$ cat config.mk
export PLATFORM = asap7
export DESIGN_NAME = wasm_mem_access_unit
export DESIGN_NICKNAME = d
export VERILOG_FILES = /design/src/rtl/wasm_mem_access_unit_pkg.sv /design/src/rtl/wasm_mem_access_unit.sv
export SDC_FILE = /design/constraint.sdc
export NUM_CORES = 1
export LEC_CHECK = 0
export ABC_AREA = 1
export BUFFER_PORTS_ARGS = -buffer_cell BUFx3_ASAP7_75t_R
export CELL_PAD_IN_SITES_DETAIL_PLACEMENT = 2
export CELL_PAD_IN_SITES_GLOBAL_PLACEMENT = 2
export CORE_ASPECT_RATIO = 0.7
export CORE_MARGIN = 1
export CORE_UTILIZATION = 28
export CORNER = BC
export CTS_CLUSTER_DIAMETER = 20
export DETAILED_ROUTE_END_ITERATION = 10
export PLACE_DENSITY_LB_ADDON = 0.15
export SYNTH_ARGS = -nofsm -noshare
export SYNTH_HDL_FRONTEND = slang
export SYNTH_SLANG_ARGS = --single-unit
$ cat constraint.sdc
# times in ps, capacitances in fF
create_clock -name clk -period 377 [get_ports clk]
set_input_delay 37.7 -clock clk [delete_from_list [all_inputs] [get_ports clk]]
set_output_delay 37.7 -clock clk [all_outputs]
set_load 5 [all_outputs]
$ cat src/rtl/wasm_mem_access_unit_pkg.sv
// rtl/wasm_mem_access_unit_pkg.sv - shared types and helpers for the wasm memory access front-end
package wasm_mem_access_unit_pkg;

  localparam int unsigned MEMORY_PAGES = 16;
  localparam logic [31:0] GROW_FAIL    = 32'hFFFF_FFFF;

  typedef enum logic [3:0] {
    MEM_OP_NONE,
    MEM_LOAD_I32,
    MEM_LOAD_I64,
    MEM_LOAD_8S,
    MEM_LOAD_8U,
    MEM_LOAD_16S,
    MEM_LOAD_16U,
    MEM_STORE_I32,
    MEM_STORE_I64,
    MEM_STORE_I8,
    MEM_STORE_I16
  } mem_op_t;

  typedef enum logic [1:0] {
    TRAP_NONE,
    TRAP_OUT_OF_BOUNDS,
    TRAP_UNREACHABLE,
    TRAP_DIV_ZERO
  } trap_t;

  typedef enum logic [1:0] {
    MREQ_LOAD,
    MREQ_STORE,
    MREQ_SIZE,
    MREQ_GROW
  } mem_req_kind_t;

  typedef enum logic [1:0] {
    MACC_IDLE,
    MACC_ACCESS,
    MACC_WAIT,
    MACC_RESP
  } mem_acc_state_t;

  function automatic logic is_load_op(mem_op_t op);
    return op inside {MEM_LOAD_I32, MEM_LOAD_I64, MEM_LOAD_8S, MEM_LOAD_8U,
                      MEM_LOAD_16S, MEM_LOAD_16U};
  endfunction

  function automatic logic is_store_op(mem_op_t op);
    return op inside {MEM_STORE_I32, MEM_STORE_I64, MEM_STORE_I8, MEM_STORE_I16};
  endfunction

endpackage

$ cat src/rtl/wasm_mem_access_unit.sv
// rtl/wasm_mem_access_unit.sv - single-outstanding load/store/size/grow sequencer in front of linear memory
module wasm_mem_access_unit
  import wasm_mem_access_unit_pkg::*;
#(
  parameter int unsigned MAX_PAGES = MEMORY_PAGES
) (
  input  logic          clk,
  input  logic          rst,
  input  logic          req_valid,
  output logic          req_ready,
  input  mem_req_kind_t req_kind,
  input  mem_op_t       req_op,
  input  logic [31:0]   req_base,
  input  logic [31:0]   req_offset,
  input  logic [63:0]   req_wdata,
  input  logic [31:0]   req_grow_pages,
  output logic          rsp_valid,
  input  logic          rsp_ready,
  output logic [63:0]   rsp_data,
  output trap_t         rsp_trap,
  output logic          mem_rd_en,
  output logic [31:0]   mem_rd_addr,
  output mem_op_t       mem_rd_op,
  input  logic [63:0]   mem_rd_data,
  input  logic          mem_rd_valid,
  output logic          mem_wr_en,
  output logic [31:0]   mem_wr_addr,
  output mem_op_t       mem_wr_op,
  output logic [63:0]   mem_wr_data,
  input  logic          mem_wr_valid,
  output logic          mem_grow_en,
  output logic [31:0]   mem_grow_pages,
  input  logic [31:0]   mem_current_pages,
  input  logic [31:0]   mem_grow_result,
  input  trap_t         mem_trap
);

  localparam logic [31:0] MAX_PAGES_W = 32'(MAX_PAGES);

  mem_acc_state_t state;
  mem_req_kind_t  lat_kind;
  mem_op_t        lat_op;
  logic [31:0]    lat_addr;
  logic [63:0]    lat_wdata;
  logic [31:0]    lat_grow_pages;
  logic [32:0]    ea33;

  // Carry out of bit 31 means the wasm effective address left the 4 GiB space.
  assign ea33 = {1'b0, req_base} + {1'b0, req_offset};

  assign req_ready      = (state == MACC_IDLE);
  assign rsp_valid      = (state == MACC_RESP);
  assign mem_rd_addr    = lat_addr;
  assign mem_rd_op      = lat_op;
  assign mem_wr_addr    = lat_addr;
  assign mem_wr_op      = lat_op;
  assign mem_wr_data    = lat_wdata;
  assign mem_grow_pages = lat_grow_pages;

  always_ff @(posedge clk or posedge rst) begin
    if (rst) begin
      state          <= MACC_IDLE;
      lat_kind       <= MREQ_LOAD;
      lat_op         <= MEM_OP_NONE;
      lat_addr       <= '0;
      lat_wdata      <= '0;
      lat_grow_pages <= '0;
      rsp_data       <= '0;
      rsp_trap       <= TRAP_NONE;
      mem_rd_en      <= 1'b0;
      mem_wr_en      <= 1'b0;
      mem_grow_en    <= 1'b0;
    end else begin
      case (state)
        MACC_IDLE: begin
          if (req_valid) begin
            lat_kind       <= req_kind;
            lat_op         <= req_op;
            lat_addr       <= ea33[31:0];
            lat_wdata      <= req_wdata;
            lat_grow_pages <= req_grow_pages;
            rsp_data       <= '0;
            rsp_trap       <= TRAP_NONE;
            case (req_kind)
              MREQ_LOAD, MREQ_STORE: begin
                if (ea33[32]) begin
                  rsp_trap <= TRAP_OUT_OF_BOUNDS;
                  state    <= MACC_RESP;
                end else begin
                  mem_rd_en <= (req_kind == MREQ_LOAD);
                  mem_wr_en <= (req_kind == MREQ_STORE);
                  state     <= MACC_ACCESS;
                end
              end
              MREQ_SIZE: begin
                rsp_data <= {32'b0, mem_current_pages};
                state    <= MACC_RESP;
              end
              default: begin
                // Oversized deltas are refused here so memory never sees a wrapping page sum.
                if (req_grow_pages > MAX_PAGES_W) begin
                  rsp_data <= {32'b0, GROW_FAIL};
                  state    <= MACC_RESP;
                end else begin
                  mem_grow_en <= 1'b1;
                  state       <= MACC_ACCESS;
                end
              end
            endcase
          end
        end
        MACC_ACCESS: begin
          mem_rd_en   <= 1'b0;
          mem_wr_en   <= 1'b0;
          mem_grow_en <= 1'b0;
          case (lat_kind)
            MREQ_LOAD: begin
              rsp_trap <= mem_trap;
              rsp_data <= (mem_trap == TRAP_NONE && mem_rd_valid) ? mem_rd_data : '0;
              state    <= MACC_RESP;
            end
            MREQ_STORE: begin
              rsp_trap <= mem_trap;
              state    <= (mem_trap != TRAP_NONE) ? MACC_RESP : MACC_WAIT;
            end
            MREQ_GROW: state <= MACC_WAIT;
            default:   state <= MACC_RESP;
          endcase
        end
        MACC_WAIT: begin
          if (lat_kind == MREQ_STORE) begin
            rsp_trap <= mem_wr_valid ? TRAP_NONE : TRAP_OUT_OF_BOUNDS;
          end else if (lat_kind == MREQ_GROW) begin
            rsp_data <= {32'b0, mem_grow_result};
          end
          state <= MACC_RESP;
        end
        default: begin
          if (rsp_ready) state <= MACC_IDLE;
        end
      endcase
    end
  end

endmodule

$ cat asap7_excerpts/config.mk
# From asap7/config.mk (excerpt)
# The design's config.mk overrides what is set with ?=.
export DONT_USE_CELLS          = *x1p*_ASAP7* *xp*_ASAP7*
export DONT_USE_CELLS          += SDF* ICG*
export IO_PLACER_H             ?= M4
export IO_PLACER_V             ?= M5
export MIN_ROUTING_LAYER       ?= M2
export MIN_CLK_ROUTING_LAYER   ?= M4
export MAX_ROUTING_LAYER       ?= M7
$ cat asap7_excerpts/tech.lef
# From asap7/lef/asap7_tech_1x_201209.lef (excerpt)
LAYER M2
  TYPE ROUTING ;
  DIRECTION HORIZONTAL ;
  WIDTH 0.018 ;
  PITCH 0.045 0.036 ;
END M2
LAYER M3
  TYPE ROUTING ;
  DIRECTION VERTICAL ;
  PITCH 0.036 ;
  WIDTH 0.018 ;
END M3
LAYER M4
  TYPE ROUTING ;
  DIRECTION HORIZONTAL ;
  PITCH 0.048 ;
  WIDTH 0.024 ;
END M4
LAYER M5
  TYPE ROUTING ;
  DIRECTION VERTICAL ;
  PITCH 0.048 ;
  WIDTH 0.024 ;
END M5
LAYER M6
  TYPE ROUTING ;
  DIRECTION HORIZONTAL ;
  PITCH 0.064 ;
  WIDTH 0.032 ;
END M6
LAYER M7
  TYPE ROUTING ;
  DIRECTION VERTICAL ;
  PITCH 0.064 ;
  WIDTH 0.032 ;
  TYPE ROUTING ;
  DIRECTION VERTICAL ;
END M7
# From asap7/lef/asap7sc7p5t_28_R_1x_220121a.lef (excerpt)
SITE asap7sc7p5t
  CLASS CORE ;
  SIZE 0.054 BY 0.270 ;
END asap7sc7p5t
$ cat asap7_excerpts/setRC.tcl
# From asap7/setRC.tcl (excerpt)
# Resistance in kohm and capacitance in fF, per um of wire. Final timing uses extracted values instead.
set_layer_rc -layer M2 -resistance 4.62311E-02 -capacitance 1.84542E-01
set_layer_rc -layer M3 -resistance 3.63251E-02 -capacitance 1.53955E-01
set_layer_rc -layer M4 -resistance 2.03083E-02 -capacitance 1.89434E-01
set_layer_rc -layer M5 -resistance 1.93005E-02 -capacitance 1.71593E-01
set_layer_rc -layer M6 -resistance 1.18619E-02 -capacitance 1.76146E-01
set_layer_rc -layer M7 -resistance 1.25311E-02 -capacitance 1.47030E-01
set_wire_rc -signal -resistance 3.23151E-02 -capacitance 1.73323E-01
set_wire_rc -clock -resistance 5.13971E-02 -capacitance 1.44549E-01
$ cat asap7_excerpts/cells.lib
/* Excerpt of the cell library that the flow read, with its values unchanged. It holds, for a
   selection of cell families, the type with the most instances after synthesis of the first run. It
   also covers part of the worst setup path after layout of the first run. Delay tables are given
   for some arcs of that path. Units and nominal conditions, the same in each file, are given once.
   Other cells, attributes and tables are omitted. */
/* asap7/lib/NLDM/asap7sc7p5t_AO_RVT_FF_nldm_211120.lib.gz */
library (asap7sc7p5t_AO_RVT_FF_nldm_211120) {
  delay_model : table_lookup;
  capacitive_load_unit (1,ff);
  leakage_power_unit : "1pW";
  time_unit : "1ps";
  voltage_unit : "1V";
  nom_temperature : 0;
  nom_voltage : 0.77;
  operating_conditions (PVT_0P77V_0C) {
    process : 1;
    temperature : 0;
    voltage : 0.77;
  }
  cell (AO21x1_ASAP7_75t_R) {
    area : 0.08748;
    leakage_power () {
      value : 82.0151;
    }
    pin (Y) {
      direction : output;
      function : "(A1 * A2) + (B)";
    }
    pin (A1) {
      direction : input;
      capacitance : 0.620008;
      rise_capacitance : 0.620008;
      fall_capacitance : 0.611597;
    }
    pin (A2) {
      direction : input;
      capacitance : 0.634173;
      rise_capacitance : 0.634173;
      fall_capacitance : 0.634001;
    }
    pin (B) {
      direction : input;
      capacitance : 0.634463;
      rise_capacitance : 0.626818;
      fall_capacitance : 0.634463;
    }
  }
}
/* asap7/lib/NLDM/asap7sc7p5t_INVBUF_RVT_FF_nldm_220122.lib.gz */
library (asap7sc7p5t_INVBUF_RVT_FF_nldm_211120) {
  lu_table_template (delay_template_7x7_x1) {
    variable_1 : input_net_transition;
    variable_2 : total_output_net_capacitance;
  }
  cell (BUFx2_ASAP7_75t_R) {
    area : 0.0729;
    leakage_power () {
      value : 86.9786;
    }
    pin (Y) {
      direction : output;
      function : "A";
    }
    pin (A) {
      direction : input;
      capacitance : 0.577042;
      rise_capacitance : 0.577042;
      fall_capacitance : 0.576706;
    }
  }
  cell (INVx1_ASAP7_75t_R) {
    area : 0.04374;
    leakage_power () {
      value : 32.6162;
    }
    pin (Y) {
      direction : output;
      function : "!A";
    }
    pin (A) {
      direction : input;
      capacitance : 0.683716;
      rise_capacitance : 0.683678;
      fall_capacitance : 0.683716;
    }
  }
  cell (INVx3_ASAP7_75t_R) {
    area : 0.0729;
    pin (Y) {
      direction : output;
      function : "!A";
      timing () {
        related_pin : "A";
        timing_sense : negative_unate;
        timing_type : combinational;
        cell_rise (delay_template_7x7_x1) {
          index_1 ("5, 10, 20, 40, 80, 160, 320");
          index_2 ("1.44, 2.88, 5.76, 11.52, 23.04, 46.08, 92.16");
          values ( \
            "4.33433, 5.65107, 8.23892, 13.3623, 23.5217, 43.7981, 84.3737", \
            "5.52383, 7.24391, 9.95335, 15.153, 25.1597, 45.4934, 86.1484", \
            "7.22276, 9.47072, 13.0249, 18.538, 28.7518, 48.9035, 89.4119", \
            "9.57215, 12.661, 17.4437, 24.6843, 35.7871, 55.9873, 96.3347", \
            "12.9264, 17.0005, 23.4641, 32.9358, 47.7739, 70.1984, 110.854", \
            "17.9092, 23.2924, 31.8372, 44.9038, 64.3855, 94.2093, 139.247", \
            "25.3584, 32.4478, 43.6872, 61.1956, 87.5443, 127.245, 186.824" \
          );
        }
      }
    }
    pin (A) {
      direction : input;
      capacitance : 1.95945;
      rise_capacitance : 1.95867;
      fall_capacitance : 1.95945;
    }
  }
}
/* asap7/lib/NLDM/asap7sc7p5t_SIMPLE_RVT_FF_nldm_211120.lib.gz */
library (asap7sc7p5t_SIMPLE_RVT_FF_nldm_250407) {
  lu_table_template (delay_template_7x7) {
    variable_1 : input_net_transition;
    variable_2 : total_output_net_capacitance;
  }
  cell (NOR2x1_ASAP7_75t_R) {
    area : 0.08748;
    cell_leakage_power : 45.8729;
    leakage_power () {
      value : 45.8729;
    }
    pin (Y) {
      direction : output;
      function : "(!A * !B)";
    }
    pin (A) {
      direction : input;
      capacitance : 1.08944;
      rise_capacitance : 1.05275;
      fall_capacitance : 1.08944;
    }
    pin (B) {
      direction : input;
      capacitance : 1.10419;
      rise_capacitance : 1.10419;
      fall_capacitance : 1.10223;
    }
  }
  cell (NOR2x2_ASAP7_75t_R) {
    area : 0.1458;
    pin (Y) {
      direction : output;
      function : "(!A * !B)";
      timing () {
        related_pin : "A";
        timing_sense : negative_unate;
        timing_type : combinational;
        cell_fall (delay_template_7x7) {
          index_1 ("5, 10, 20, 40, 80, 160, 320");
          index_2 ("1.44, 2.88, 5.76, 11.52, 23.04, 46.08, 92.16");
          values ( \
            "6.93264, 8.73211, 12.1946, 18.9811, 32.4361, 59.2911, 112.931", \
            "8.44666, 10.2645, 13.7471, 20.5541, 34.041, 60.8854, 114.546", \
            "10.7156, 13.02, 16.8879, 23.7455, 37.2477, 64.1424, 117.774", \
            "13.7775, 16.8085, 21.8272, 29.9906, 43.7167, 70.5953, 124.258", \
            "17.9366, 21.8517, 28.4557, 39.1611, 55.9979, 83.5882, 137.283", \
            "23.6692, 28.6913, 37.2894, 51.4539, 73.5418, 107.884, 163.325", \
            "31.7071, 38.2692, 49.5177, 67.7089, 96.9505, 142.348, 211.687" \
          );
        }
      }
    }
    pin (A) {
      direction : input;
      capacitance : 2.10831;
      rise_capacitance : 2.03878;
      fall_capacitance : 2.10831;
    }
    pin (B) {
      direction : input;
      capacitance : 2.22658;
      rise_capacitance : 2.22658;
      fall_capacitance : 2.22236;
    }
  }
}
/* asap7/lib/NLDM/asap7sc7p5t_SEQ_RVT_FF_nldm_220123.lib */
library (asap7sc7p5t_SEQ_RVT_FF_nldm_220123) {
  cell (DFFASRHQNx1_ASAP7_75t_R) {
    area : 0.37908;
    leakage_power () {
      value : 190.671;
    }
    pin (QN) {
      direction : output;
      function : "IQN";
    }
    pin (CLK) {
      direction : input;
      capacitance : 0.503152;
      rise_capacitance : 0.503152;
      fall_capacitance : 0.502958;
    }
    pin (D) {
      direction : input;
      capacitance : 0.623429;
      rise_capacitance : 0.623429;
      fall_capacitance : 0.620511;
    }
    pin (RESETN) {
      direction : input;
      capacitance : 0.802909;
      rise_capacitance : 0.802909;
      fall_capacitance : 0.800303;
    }
    pin (SETN) {
      direction : input;
      capacitance : 1.16446;
      rise_capacitance : 1.16211;
      fall_capacitance : 1.16446;
    }
    ff (IQN,IQNN) {
      clear : "!SETN";
      clocked_on : "CLK";
      next_state : "!D";
      preset : "!RESETN";
    }
  }
}
The excerpt's cells in the synthesized netlist of the first run:

Cells by type
* INVx1: count 284, area 12.422 um^2
* AO21x1: count 213, area 18.633 um^2
* DFFASRHQNx1: count 205, area 77.711 um^2
* NOR2x1: count 175, area 15.309 um^2
* BUFx2: count 101, area 7.363 um^2
* NOR2x2: count 3, area 0.437 um^2
* INVx3: count 1, area 0.073 um^2
* types not in the excerpt (27): count 507, area 56.483 um^2
* all cells: count 1489, area 188.432 um^2

Cell delays on the worst setup path of the routed design of the first run:

Extracted parasitics: loads include the wires, and delays are computed at the effective capacitance, not at the whole load.

* kind: register to register
* launch clock arrival: 63.7 ps

Arcs
* DFFASRHQNx1: arc CLK to QN, edges rise to fall, wire delay to the input 0.0 ps, input slew 12.5 ps, fanout 8, load 8.42 fF, arc delay 65.3 ps
* INVx2: arc A to Y, edges fall to rise, wire delay to the input 1.1 ps, input slew 55.9 ps, fanout 5, load 5.21 fF, arc delay 22.4 ps
* OA21x2: arc B to Y, edges rise to rise, wire delay to the input 0.4 ps, input slew 29.2 ps, fanout 1, load 2.15 fF, arc delay 21.4 ps
* NOR2x2: arc A to Y, edges rise to fall, wire delay to the input 0.2 ps, input slew 11.2 ps, fanout 2, load 1.91 fF, arc delay 9.3 ps
* AND2x4: arc A to Y, edges fall to fall, wire delay to the input 0.1 ps, input slew 11.1 ps, fanout 33, load 30.60 fF, arc delay 22.2 ps
* INVx3: arc A to Y, edges fall to rise, wire delay to the input 4.7 ps, input slew 50.6 ps, fanout 64, load 53.63 fF, arc delay 53.0 ps
* AO221x1: arc C to Y, edges rise to rise, wire delay to the input 14.0 ps, input slew 132.0 ps, fanout 1, load 1.01 fF, arc delay 32.4 ps
* BUFx2: arc A to Y, edges rise to rise, wire delay to the input 0.1 ps, input slew 12.3 ps, fanout 1, load 0.94 fF, arc delay 14.2 ps
* OA21x2: arc A2 to Y, edges rise to rise, wire delay to the input 0.1 ps, input slew 6.2 ps, fanout 1, load 0.69 fF, arc delay 14.2 ps

* data arrival time: 338.9 ps
* data required time: 427.5 ps
* slack: 88.6 ps

==> impl_results.md, run 1 <==
- Status: finished, final reports clean
- Fin Setup TNS: 0 ps
- Total global-route track usage: 0.101
- Area grow syn2layout: 44.1%
- Peak VDD IR: 6870 uV
- Final setup vio count: 0
- Asr flop ratio synth: 1.00
- Period utilization: 0.765
- Worst path bufs/invs: 3
- Core ar.: between 600 and 700 um2
- Worst-path cell chain: INVx2, OA21x2, NOR2x2, AND2x4, INVx3, AO221x1, BUFx2, OA21x2
- Die Ht: 23.7 um
- Final Hold Fails: 0
- Number of diodes: 0
- Hold Crit Class: input port to register
- Largest fanout on the critical path: 64
- Mapped Cells: 1489
- Worst clock skew: approximately 6.1 ps
- Pint: 3.26 mW
- Global Route M4 Usage: 0.0305
- Clock Pin Slew Worst Setup and Hold Paths: 15 ps
- Max Freq: 3470 MHz
- Vias in the first global route: 17200
- Gr busiest metal: M2
- Routed vias: roughly 17000
- Crit path max-delay family: buffers and inverters
- Clock buffer depth: 3
- WS Path Type: register to register
- Dpl ws: 101 ps
- Post-layout min period: 288 ps
- GR Layer Usage M2: 0.219
- Clock Sinks: 205
- Rel. slew slack: 0.427
- Port Buf Inserts: 540
- Top FF cell, synth: DFFASRHQNx1
- Layout net count: 2755
- Net Sw Frac: 0.436
- Clk network pwr share: 0.124
- Netlist Area Pre-Place: 188 um2
- Commonest cells after routing, fill and taps aside: 551 x BUFx3, 298 x BUFx2, 283 x INVx1
- Gate power share: 0.608
- Drt initial violations: 313
- Site Rows: 80
- DP HPWL: ~5000 um
- Most Frequent Cell on Critical Path: OA21x2
- CP Capture Type: register
- Drt via density: 6.39
- CTS tree: done
- Worst setup margin: roughly 90 ps
- Total gr overflow: 0
- Router iterations before antenna repair: 4
- Total power: 5.77 mW
- Drt total wl: slightly below 7000 um
- Die area: 782 um2
- Critical path required time: 428 ps
- Unrepaired setup endpoints after global routing: false
- Post_cts resized: 0
- TritonCTS buffer count: 14
- Max Transition Viols Final: 0
- Layout cell share with drive strength beyond 1: 0.438
- Flop pwr share: 0.269
- Unique masters post-synth: 34
- # DRC: 0
- Startpoint type of the worst setup path: register
- Die width: 33.0 um
- Largest net degree at the start of global routing: 90
- Max-Cap Viols: 0
- Worst-margin pin slew: roughly 180 ps
- Most common cell after layout, fill and taps aside: BUFx3
- Latest clock arrival within the worst-skew pair: between 60 and 70 ps
- Register area share after synthesis: 0.412
- Pleak: ~150 nW
- CTS Root Cell: BUFx8
- CP arrival: approximately 340 ps
- Yosys warns: 1
- Antenna-violating nets left: 0
- Slowest cell on crit path: DFFASRHQNx1
- FF+latch count, synth: between 200 and 250
- Power Density: 21300 mW/mm2
- H-tree levels: 1
- M3 GRT Util: 0.207
- Wire length per cell: 2.53 um
- First-pass GRT wire length: 9900 um
- Worst path max stage delay: 65 ps
- Final GP Congestion: between 0.5 and 0.6
- Num ports: 541
- Synthesized area per cell: ~0.13 um2
- Initial Util: 0.282
- Switching pwr: about 2.5 mW
==> per-layer routing <==
layer  up-vias  share of wire  routed length, um
M1        6378              -                  -
M2        9234           0.37               2480
M3         971           0.47               3170
M4         418          0.087                585
M5           0          0.072                482
M6           0              0                  0
M7           -              0                  0
==> worst register-to-register path, stage by stage (launching register included) <==
cell and delay (ps):
DFFASRHQNx1 65, INVx2 24, OA21x2 22, NOR2x2 9
AND2x4 22, INVx3 58, AO221x1 46, BUFx2 14
OA21x2 14
==> repair_timing <==
| item | 4_1_cts | 5_1_grt |
|---|---|---|
| hold buffers | 284 | 10 |
| setup buffers | 0 | 0 |
| endpoints found under the hold margin | 199 | 10 |
==> final timing paths <==
kind,from,end,slack (ps),cells after the start
min reg2reg,mem_rd_addr[26],mem_rd_addr[26],47,2
min in group asynchronous,rst,mem_grow_pages[3],13,4
min,mem_rd_data[49],rsp_data[49],3,4
max reg2reg,state[0],rsp_data[8],89,8
max in group asynchronous,rst,mem_grow_pages[17],243,5
max,state[0],rsp_data[8],89,8
==> metrics by stage <==
| step | utilization | cells | area, um2 | hold WS, ps |
|---|---|---|---|---|
| 5_1_grt | 0.406 | 2661 | 272 | 0.0412 |
| 3_3_place_gp | 0.366 | 2343 | 244 | 46.4 |
| 6_report | 0.406 | 2661 | 272 | 3.32 |
| 2_1_floorplan | - | 1693 | 197 | 40.6 |
| 4_1_cts | 0.405 | 2651 | 271 | 0.0867 |
| 3_5_place_dp | 0.366 | 2343 | 244 | 47.1 |
==> Yosys cell counts (2+ instances only) <==
master       count  area [um2]
XOR2x2          45        7.22
NAND2x2         13        1.90
NAND2x1         62        5.42
XNOR2x1          2       0.350
OR4x1            5       0.510
XNOR2x2          8        1.28
NOR2x2           3       0.437
NOR2x1         175        15.3
OAI21x1         61        7.12
AND2x2          37        3.24
INVx2            7       0.408
NAND3x1          3       0.481
DFFASRHQNx1    205        77.7
AND2x4           2       0.292
INVx1          284        12.4
XOR2x1           5       0.875
BUFx3            6       0.525
OA21x2          74        7.55
OR2x2            9       0.787
OR3x1            2       0.175
AO21x1         213        18.6
NOR3x1           4       0.642
BUFx2          101        7.36
AND3x1          76        6.65
AO221x1         32        4.67
AOI21x1         47        5.48
==> power by group through the flow <==
stage / combinational, mW / clock (mW) / sequential (mW)
floorplan: 2.50 / 0 / 1.53
global placement: 3.38 / 0 / 1.56
detailed placement: 3.40 / 0 / 1.57
CTS: 3.52 / 0.729 / 1.55
global route: 3.65 / 0.751 / 1.58
finish: 3.51 / 0.713 / 1.55
==> sequential cells by signal, indices dropped and copies added (netlist names), 2 cells and up <==
register / flops
state: 2
rsp_trap: 2
mem_wr_data: 64
mem_grow_pages: 32
rsp_data: 64
mem_rd_addr: 32
lat_kind: 2
mem_rd_op: 4
==> kinds of logic after synthesis <==
logic type / count (synthesis) / share of synthesized area
buffers and inverters: 399 / 0.110
AOI/OAI and AO/OA: 430 / 0.233
adders and majority gates: 2 / 0.00178
DFF: 205 / 0.412
other: 1 / 0.000232
xor gates and xnor gates: 60 / 0.0516
and+or+nand+nor: 392 / 0.191
==> final cells by class <==
| type | instances | area [um2] |
|---|---|---|
| clock buffers | 22 | 5.31 |
| fillers | 4437 | 397 |
| multi-input cells | 884 | 90.0 |
| clock inverters | 2 | 0.452 |
| repair buffers | 850 | 70.4 |
| inverters | 292 | 12.9 |
| flip-flops and latches | 205 | 77.7 |
| well taps | 201 | 5.86 |
| tie cells | 205 | 8.97 |
Note: power is estimated with default switching activity, not from simulation.
==> run 2, diff against run 1 <==
==> constraint.sdc (replaced) <==
# times in ps, capacitances in fF
create_clock -name clk -period 230 [get_ports clk]
set_input_delay 23 -clock clk [delete_from_list [all_inputs] [get_ports clk]]
set_output_delay 23 -clock clk [all_outputs]
set_load 5 [all_outputs]
==> impl_results.md, run 2 (same netlist as run 1, synthesis figures left out) <==
- WS Path Type: register to register
- Hold Crit Class: input port to register
- Die width: 33.0 um
- Num ports: roughly 540
- Critical R2R Capture: rsp_data[50]
- Total global-route track usage: 0.110
- Peak VDD IR: 11700 uV
- R2R depth: 7
- Clk network pwr share: 0.103
- CTS Root Cell: BUFx8
- Most Frequent Cell on Critical Path: AND3x1
- Max Transition Viols Final: 0
- Initial Util: 0.282
- Layout cell share with drive strength beyond 1: 0.499
- GR Layer Usage M2: 0.230
- Flop pwr share: 0.252
- Total gr overflow: 0
- Crit path max-delay family: simple AND/OR/NAND/NOR gates
- Area grow syn2layout: 55.5%
- Core ar.: between 600 and 700 um2
- Worst path max stage delay: roughly 55 ps
- Hold Path Sink: rsp_data[28]
- Die Ht: 23.7 um
- CTS tree: done
- Antenna-violating nets left: 0
- Unrepaired setup endpoints after global routing: true
- Final Hold Fails: 0
- Period utilization: 0.996
- Worst clock skew: 5.92 ps
- Total power: ~10 mW
- Pint: 5.75 mW
- Hold Crit Start: mem_rd_data[28]
- Worst-path cell chain: BUFx3, NOR2x1, AND3x1, BUFx6f, AND3x1, BUFx2, AO21x1
- Status: finished, final reports clean
- M3 GRT Util: 0.238
- Clock Sinks: ~210
- Vias in the first global route: between 15000 and 20000
- Number of diodes: 0
- Wire length per cell: ~2.5 um
- Routed vias: 18700
- DP HPWL: just over 5000 um
- Drt total wl: 7500 um
- Power Density: about 35000 mW/mm2
- Global Route M4 Usage: 0.0306
- Largest net degree at the start of global routing: 47
- Slowest cell on crit path: DFFASRHQNx1
- H-tree levels: 1
- Router iterations before antenna repair: 4
- Post-layout min period: 229 ps
- Die area: 782 um2
- Final instance area: around 290 um2
- Max-Cap Viols: 0
- Gate power share: 0.645
- Switching pwr: between 4 and 5 mW
- Site Rows: 80
- Final hold slack: 1.99 ps
- First-pass GRT wire length: 10800 um
- Worst R2R Setup Slack: 1 ps
- CP arrival: 276 ps
- # DRC: 0
- Final GP Congestion: around 0.56
- Drt initial violations: 261
- Clock buffer depth: 3
- Layout net count: about 3000
- Drt via density: roughly 6.3
- Worst path bufs/invs: 3
- Commonest cells after routing, fill and taps aside: 571 x BUFx3, 564 x BUFx2, 281 x INVx1
- Pleak: between 150 and 200 nW
- Final setup vio count: 0
- Latest clock arrival within the worst-skew pair: between 60 and 70 ps
- TritonCTS buffer count: 13
- Port Buf Inserts: 540
- Worst reg2reg startpoint: state[0]
- Clock Pin Slew Worst Setup and Hold Paths: 17 ps
- Worst-margin pin slew: 114 ps
- CP Capture Type: register
- Max Freq: 4370 MHz
- Largest fanout on the critical path: 46
- Hold depth: 4
- Net Sw Frac: 0.432
- Rel. slew slack: 0.645
- Critical path required time: 277 ps
- Startpoint type of the worst setup path: register
- Gr busiest metal: M3
- Dpl cell area: roughly 250 um2
- Most common cell after layout, fill and taps aside: BUFx3
==> run 2: changes by cell type in the layout (fill, tap and decap cells not counted), sizes merged <==
cell,before,now
BUF,872,1163
INV,293,297
CKINVDC,1,0
==> run 2: area by class of cell <==
class,count,area (um2)
clock buffers,17,4.18
clock inverters,5,0.481
fillers,4576,375
inverters,292,13.0
multi-input cells,884,90.0
flip-flops and latches,205,77.7
well taps,201,5.86
tie cells,205,8.97
repair buffers,1146,92.9
==> run 2: metal layers <==
layer  share of wire  wire length [um]
M7                 0                 0
M6                 0                 0
M5             0.060               447
M4             0.076               572
M3              0.50              3780
M2              0.36              2700
==> run 2: how the worst max path moves through the flow <==
stage | start | to | slack (ps) | cells after the start
global route | state[0] | rsp_data[50] | -1 | 7
detailed placement | req_base[0] | mem_rd_addr[24] | 2 | 14
CTS | lat_kind[0] | rsp_data[12] | 3 | 9
floorplan | rst | lat_kind[0] | 18 | 1
global placement | req_base[0] | mem_rd_addr[24] | 2 | 14
finish | state[0] | rsp_data[50] | 1 | 7
==> run 2: power groups by stage <==
stage / logic, mW / clock network (mW) / registers (mW)
floorplan: 4.09 / 0 / 2.51
global placement: 5.63 / 0 / 2.56
detailed placement: 5.66 / 0 / 2.56
CTS: 6.38 / 1.06 / 2.54
global route: 6.79 / 1.10 / 2.58
finish: 6.53 / 1.04 / 2.55
==> run 2: through the flow <==
stage / TNS, ps / util / setup WS, ps / instances
finish: 0 / 0.438 / 1.02 / 2955
global route: -1.80 / 0.438 / -0.954 / 2955
CTS: 0 / 0.429 / 2.86 / 2871
detailed placement: 0 / 0.370 / 2.50 / 2369
global placement: 0 / 0.370 / 2.09 / 2369
floorplan: 0 / - / 17.6 / 1693
==> run 2: timing repair <==
action | 4_1_cts | 5_1_grt
setup buffers | 0 | 3
endpoints found under the setup margin | 0 | 21
hold buffers | 480 | 81
hold endpoints to repair | 217 | 29
gates resized for setup | 0 | 4
==> run 2: worst reg2reg max path: cells and delay by family, from the launching register on <==
| kind | cells | stage delay [ps] |
|---|---|---|
| AOI/OAI and AO/OA | 1 | 11 |
| buffers and inverters | 3 | 53 |
| and+or+nand+nor | 3 | 94 |
| DFF | 1 | 55 |
==> run 3, diff against run 2 <==
==> constraint.sdc (replaced) <==
# times in ps, capacitances in fF
create_clock -name clk -period 210 [get_ports clk]
set_input_delay 21 -clock clk [delete_from_list [all_inputs] [get_ports clk]]
set_output_delay 21 -clock clk [all_outputs]
set_load 5 [all_outputs]
==> impl_results.md, run 3 (same netlist as run 1, synthesis figures left out) <==
- Largest net degree at the start of global routing: 66
- Util after Layout: 0.446
- CTS Root Cell: BUFx8
- Die width: 33.0 um
- Wire length per cell: around 2.6 um
- Final instance area: 298 um2
- Period utilization: 1.03
- DP HPWL: between 5000 and 6000 um
- Final GP Congestion: 0.555
- Drt total wl: approximately 8000 um
- Final Hold Fails: 0
- Final setup vio count: 7
- Max Transition Viols Final: 0
- Clock Pin Slew Worst Setup and Hold Paths: 15 ps
- Footprint of the multi-input gates: 90.3 um2
- Worst-path cell chain: BUFx3, AND3x4, BUFx24, NOR2x1, AO21x1, BUFx2
- Startpoint type of the worst setup path: register
- Drt initial violations: between 400 and 500
- Max Freq: 4610 MHz
- CTS tree: done
- Layout net count: between 3000 and 4000
- Hold Crit Class: input port to register
- Layout cell share with drive strength beyond 1: 0.506
- Power Density: between 30000 and 40000 mW/mm2
- Initial Util: 0.282
- Num ports: 541
- Port Buf Inserts: 540
- Clock buffer depth: 3
- H-tree levels: 1
- Number of diodes: 0
- # DRC: 0
- Worst-margin pin slew: 97.1 ps
- Dpl cell area: 250 um2
- CP arrival: 267 ps
- Largest fanout on the critical path: 48
- Worst clock skew: 4.43 ps
- Die area: 782 um2
- Worst R2R Setup Slack: -7 ps
- Pleak: approximately 160 nW
- Hold Crit Start: mem_rd_data[48]
- Worst path max stage delay: 50 ps
- Status: complete, but fails checks
- First-pass GRT wire length: about 11000 um
- Vias in the first global route: 18800
- Worst reg2reg startpoint: state[1]
- Routed vias: 18900
- Site Rows: 80
- WS Path Type: register to register
- Die Ht: 23.7 um
- Peak VDD IR: 12900 uV
- Failing checks: setup timing
- CP Capture Type: register
- Most common cell after layout, fill and taps aside: BUFx3
- Total global-route track usage: 0.111
- Commonest cells after routing, fill and taps aside: 584 x BUFx3, 580 x BUFx2, 283 x INVx1
- Antenna-violating nets left: 0
- Crit path max-delay family: buffers and inverters
- Register area: 77.7 um2
- TritonCTS buffer count: 14
- Drt via density: about 6.3
- Clock Sinks: 205
- Total gr overflow: 0
- Crit. Startpoint: state[1]
- Area grow syn2layout: 58.3%
- Rel. slew slack: 0.697
- Fill count: 4592
- Max-Cap Viols: 0
- Latest clock arrival within the worst-skew pair: 63 ps
- Core ar.: 668 um2
- Slowest cell on crit path: DFFASRHQNx1
- Post-layout min period: 217 ps
- Router iterations before antenna repair: 4
- Worst setup margin: -7.11 ps
- Unrepaired setup endpoints after global routing: true
- Critical path required time: 260 ps
- Worst path bufs/invs: 3
-- run 3: layer usage --
metal  part of all wire  track usage  vias up  routed length (um)
M7                    0            0        -                   0
M6                    0            0        0                   0
M5                0.061       0.0376        0                 476
M4                0.077       0.0296      406                 602
M3                 0.51        0.240     1044                3960
M2                 0.35        0.231    10400                2760
M1                    -            -     7043                   -
-- run 3: timing repair --
action	4_1_cts	5_1_grt
hold endpoints to repair	236	55
hold buffers	484	93
setup buffers	0	3
gates resized for setup	2	12
pin swaps	0	1
gates cloned	0	2
setup endpoints to repair	2	98
-- run 3: final timing paths --
| kind | endpoint | depth (start not counted) |
|---|---|---|
| min reg2reg | mem_grow_en | 2 |
| max reg2reg | mem_wr_data[10] | 6 |
| min in group asynchronous | mem_wr_data[18] | 5 |
| min | rsp_data[48] | 5 |
| max in group asynchronous | mem_rd_addr[24] | 5 |
| max | mem_wr_data[10] | 6 |
-- run 3: report_power, final --
group,total [mW],switching (mW),leakage (nW),internal (mW)
clock,1.25,0.587,5.12,0.662
sequential,2.80,0.445,23.3,2.35
combinational,7.12,3.80,135,3.31
-- run 3: layout make-up --
| type | instances | area share |
|---|---|---|
| clock buffers | 19 | 0.0165 |
| well taps | 201 | 0.0196 |
| repair buffers | 1183 | 0.325 |
| flip-flops and latches | 205 | 0.261 |
| repair inverters | 1 | 0.000293 |
| multi-input cells | 884 | 0.303 |
| inverters | 292 | 0.0437 |
| tie cells | 205 | 0.0301 |
| clock inverters | 4 | 0.00122 |
-- run 3: through the flow --
stage | setup WS (ps) | setup TNS [ps] | std cells | total power [mW] | hold slack [ps]
final | -7.11 | -26.9 | 2994 | 11.2 | 0.710
after global routing | -9.13 | -149 | 2994 | 11.5 | -1.62
after global placement | -15.5 | -97.7 | 2389 | 9.04 | 34.9
after CTS | 1.86 | 0 | 2896 | 11.0 | -15.7
after floorplan | 9.35 | 0 | 1693 | 7.23 | 23.9
after detailed placement | -16.8 | -109 | 2389 | 9.09 | 35.2
-- run 3: worst register-to-register path, stage delays in order, from the launching register on --
cell and delay (ps):
DFFASRHQNx1 50, BUFx3 21, AND3x4 25, BUFx24 32
NOR2x1 48, AO21x1 15, BUFx2 14
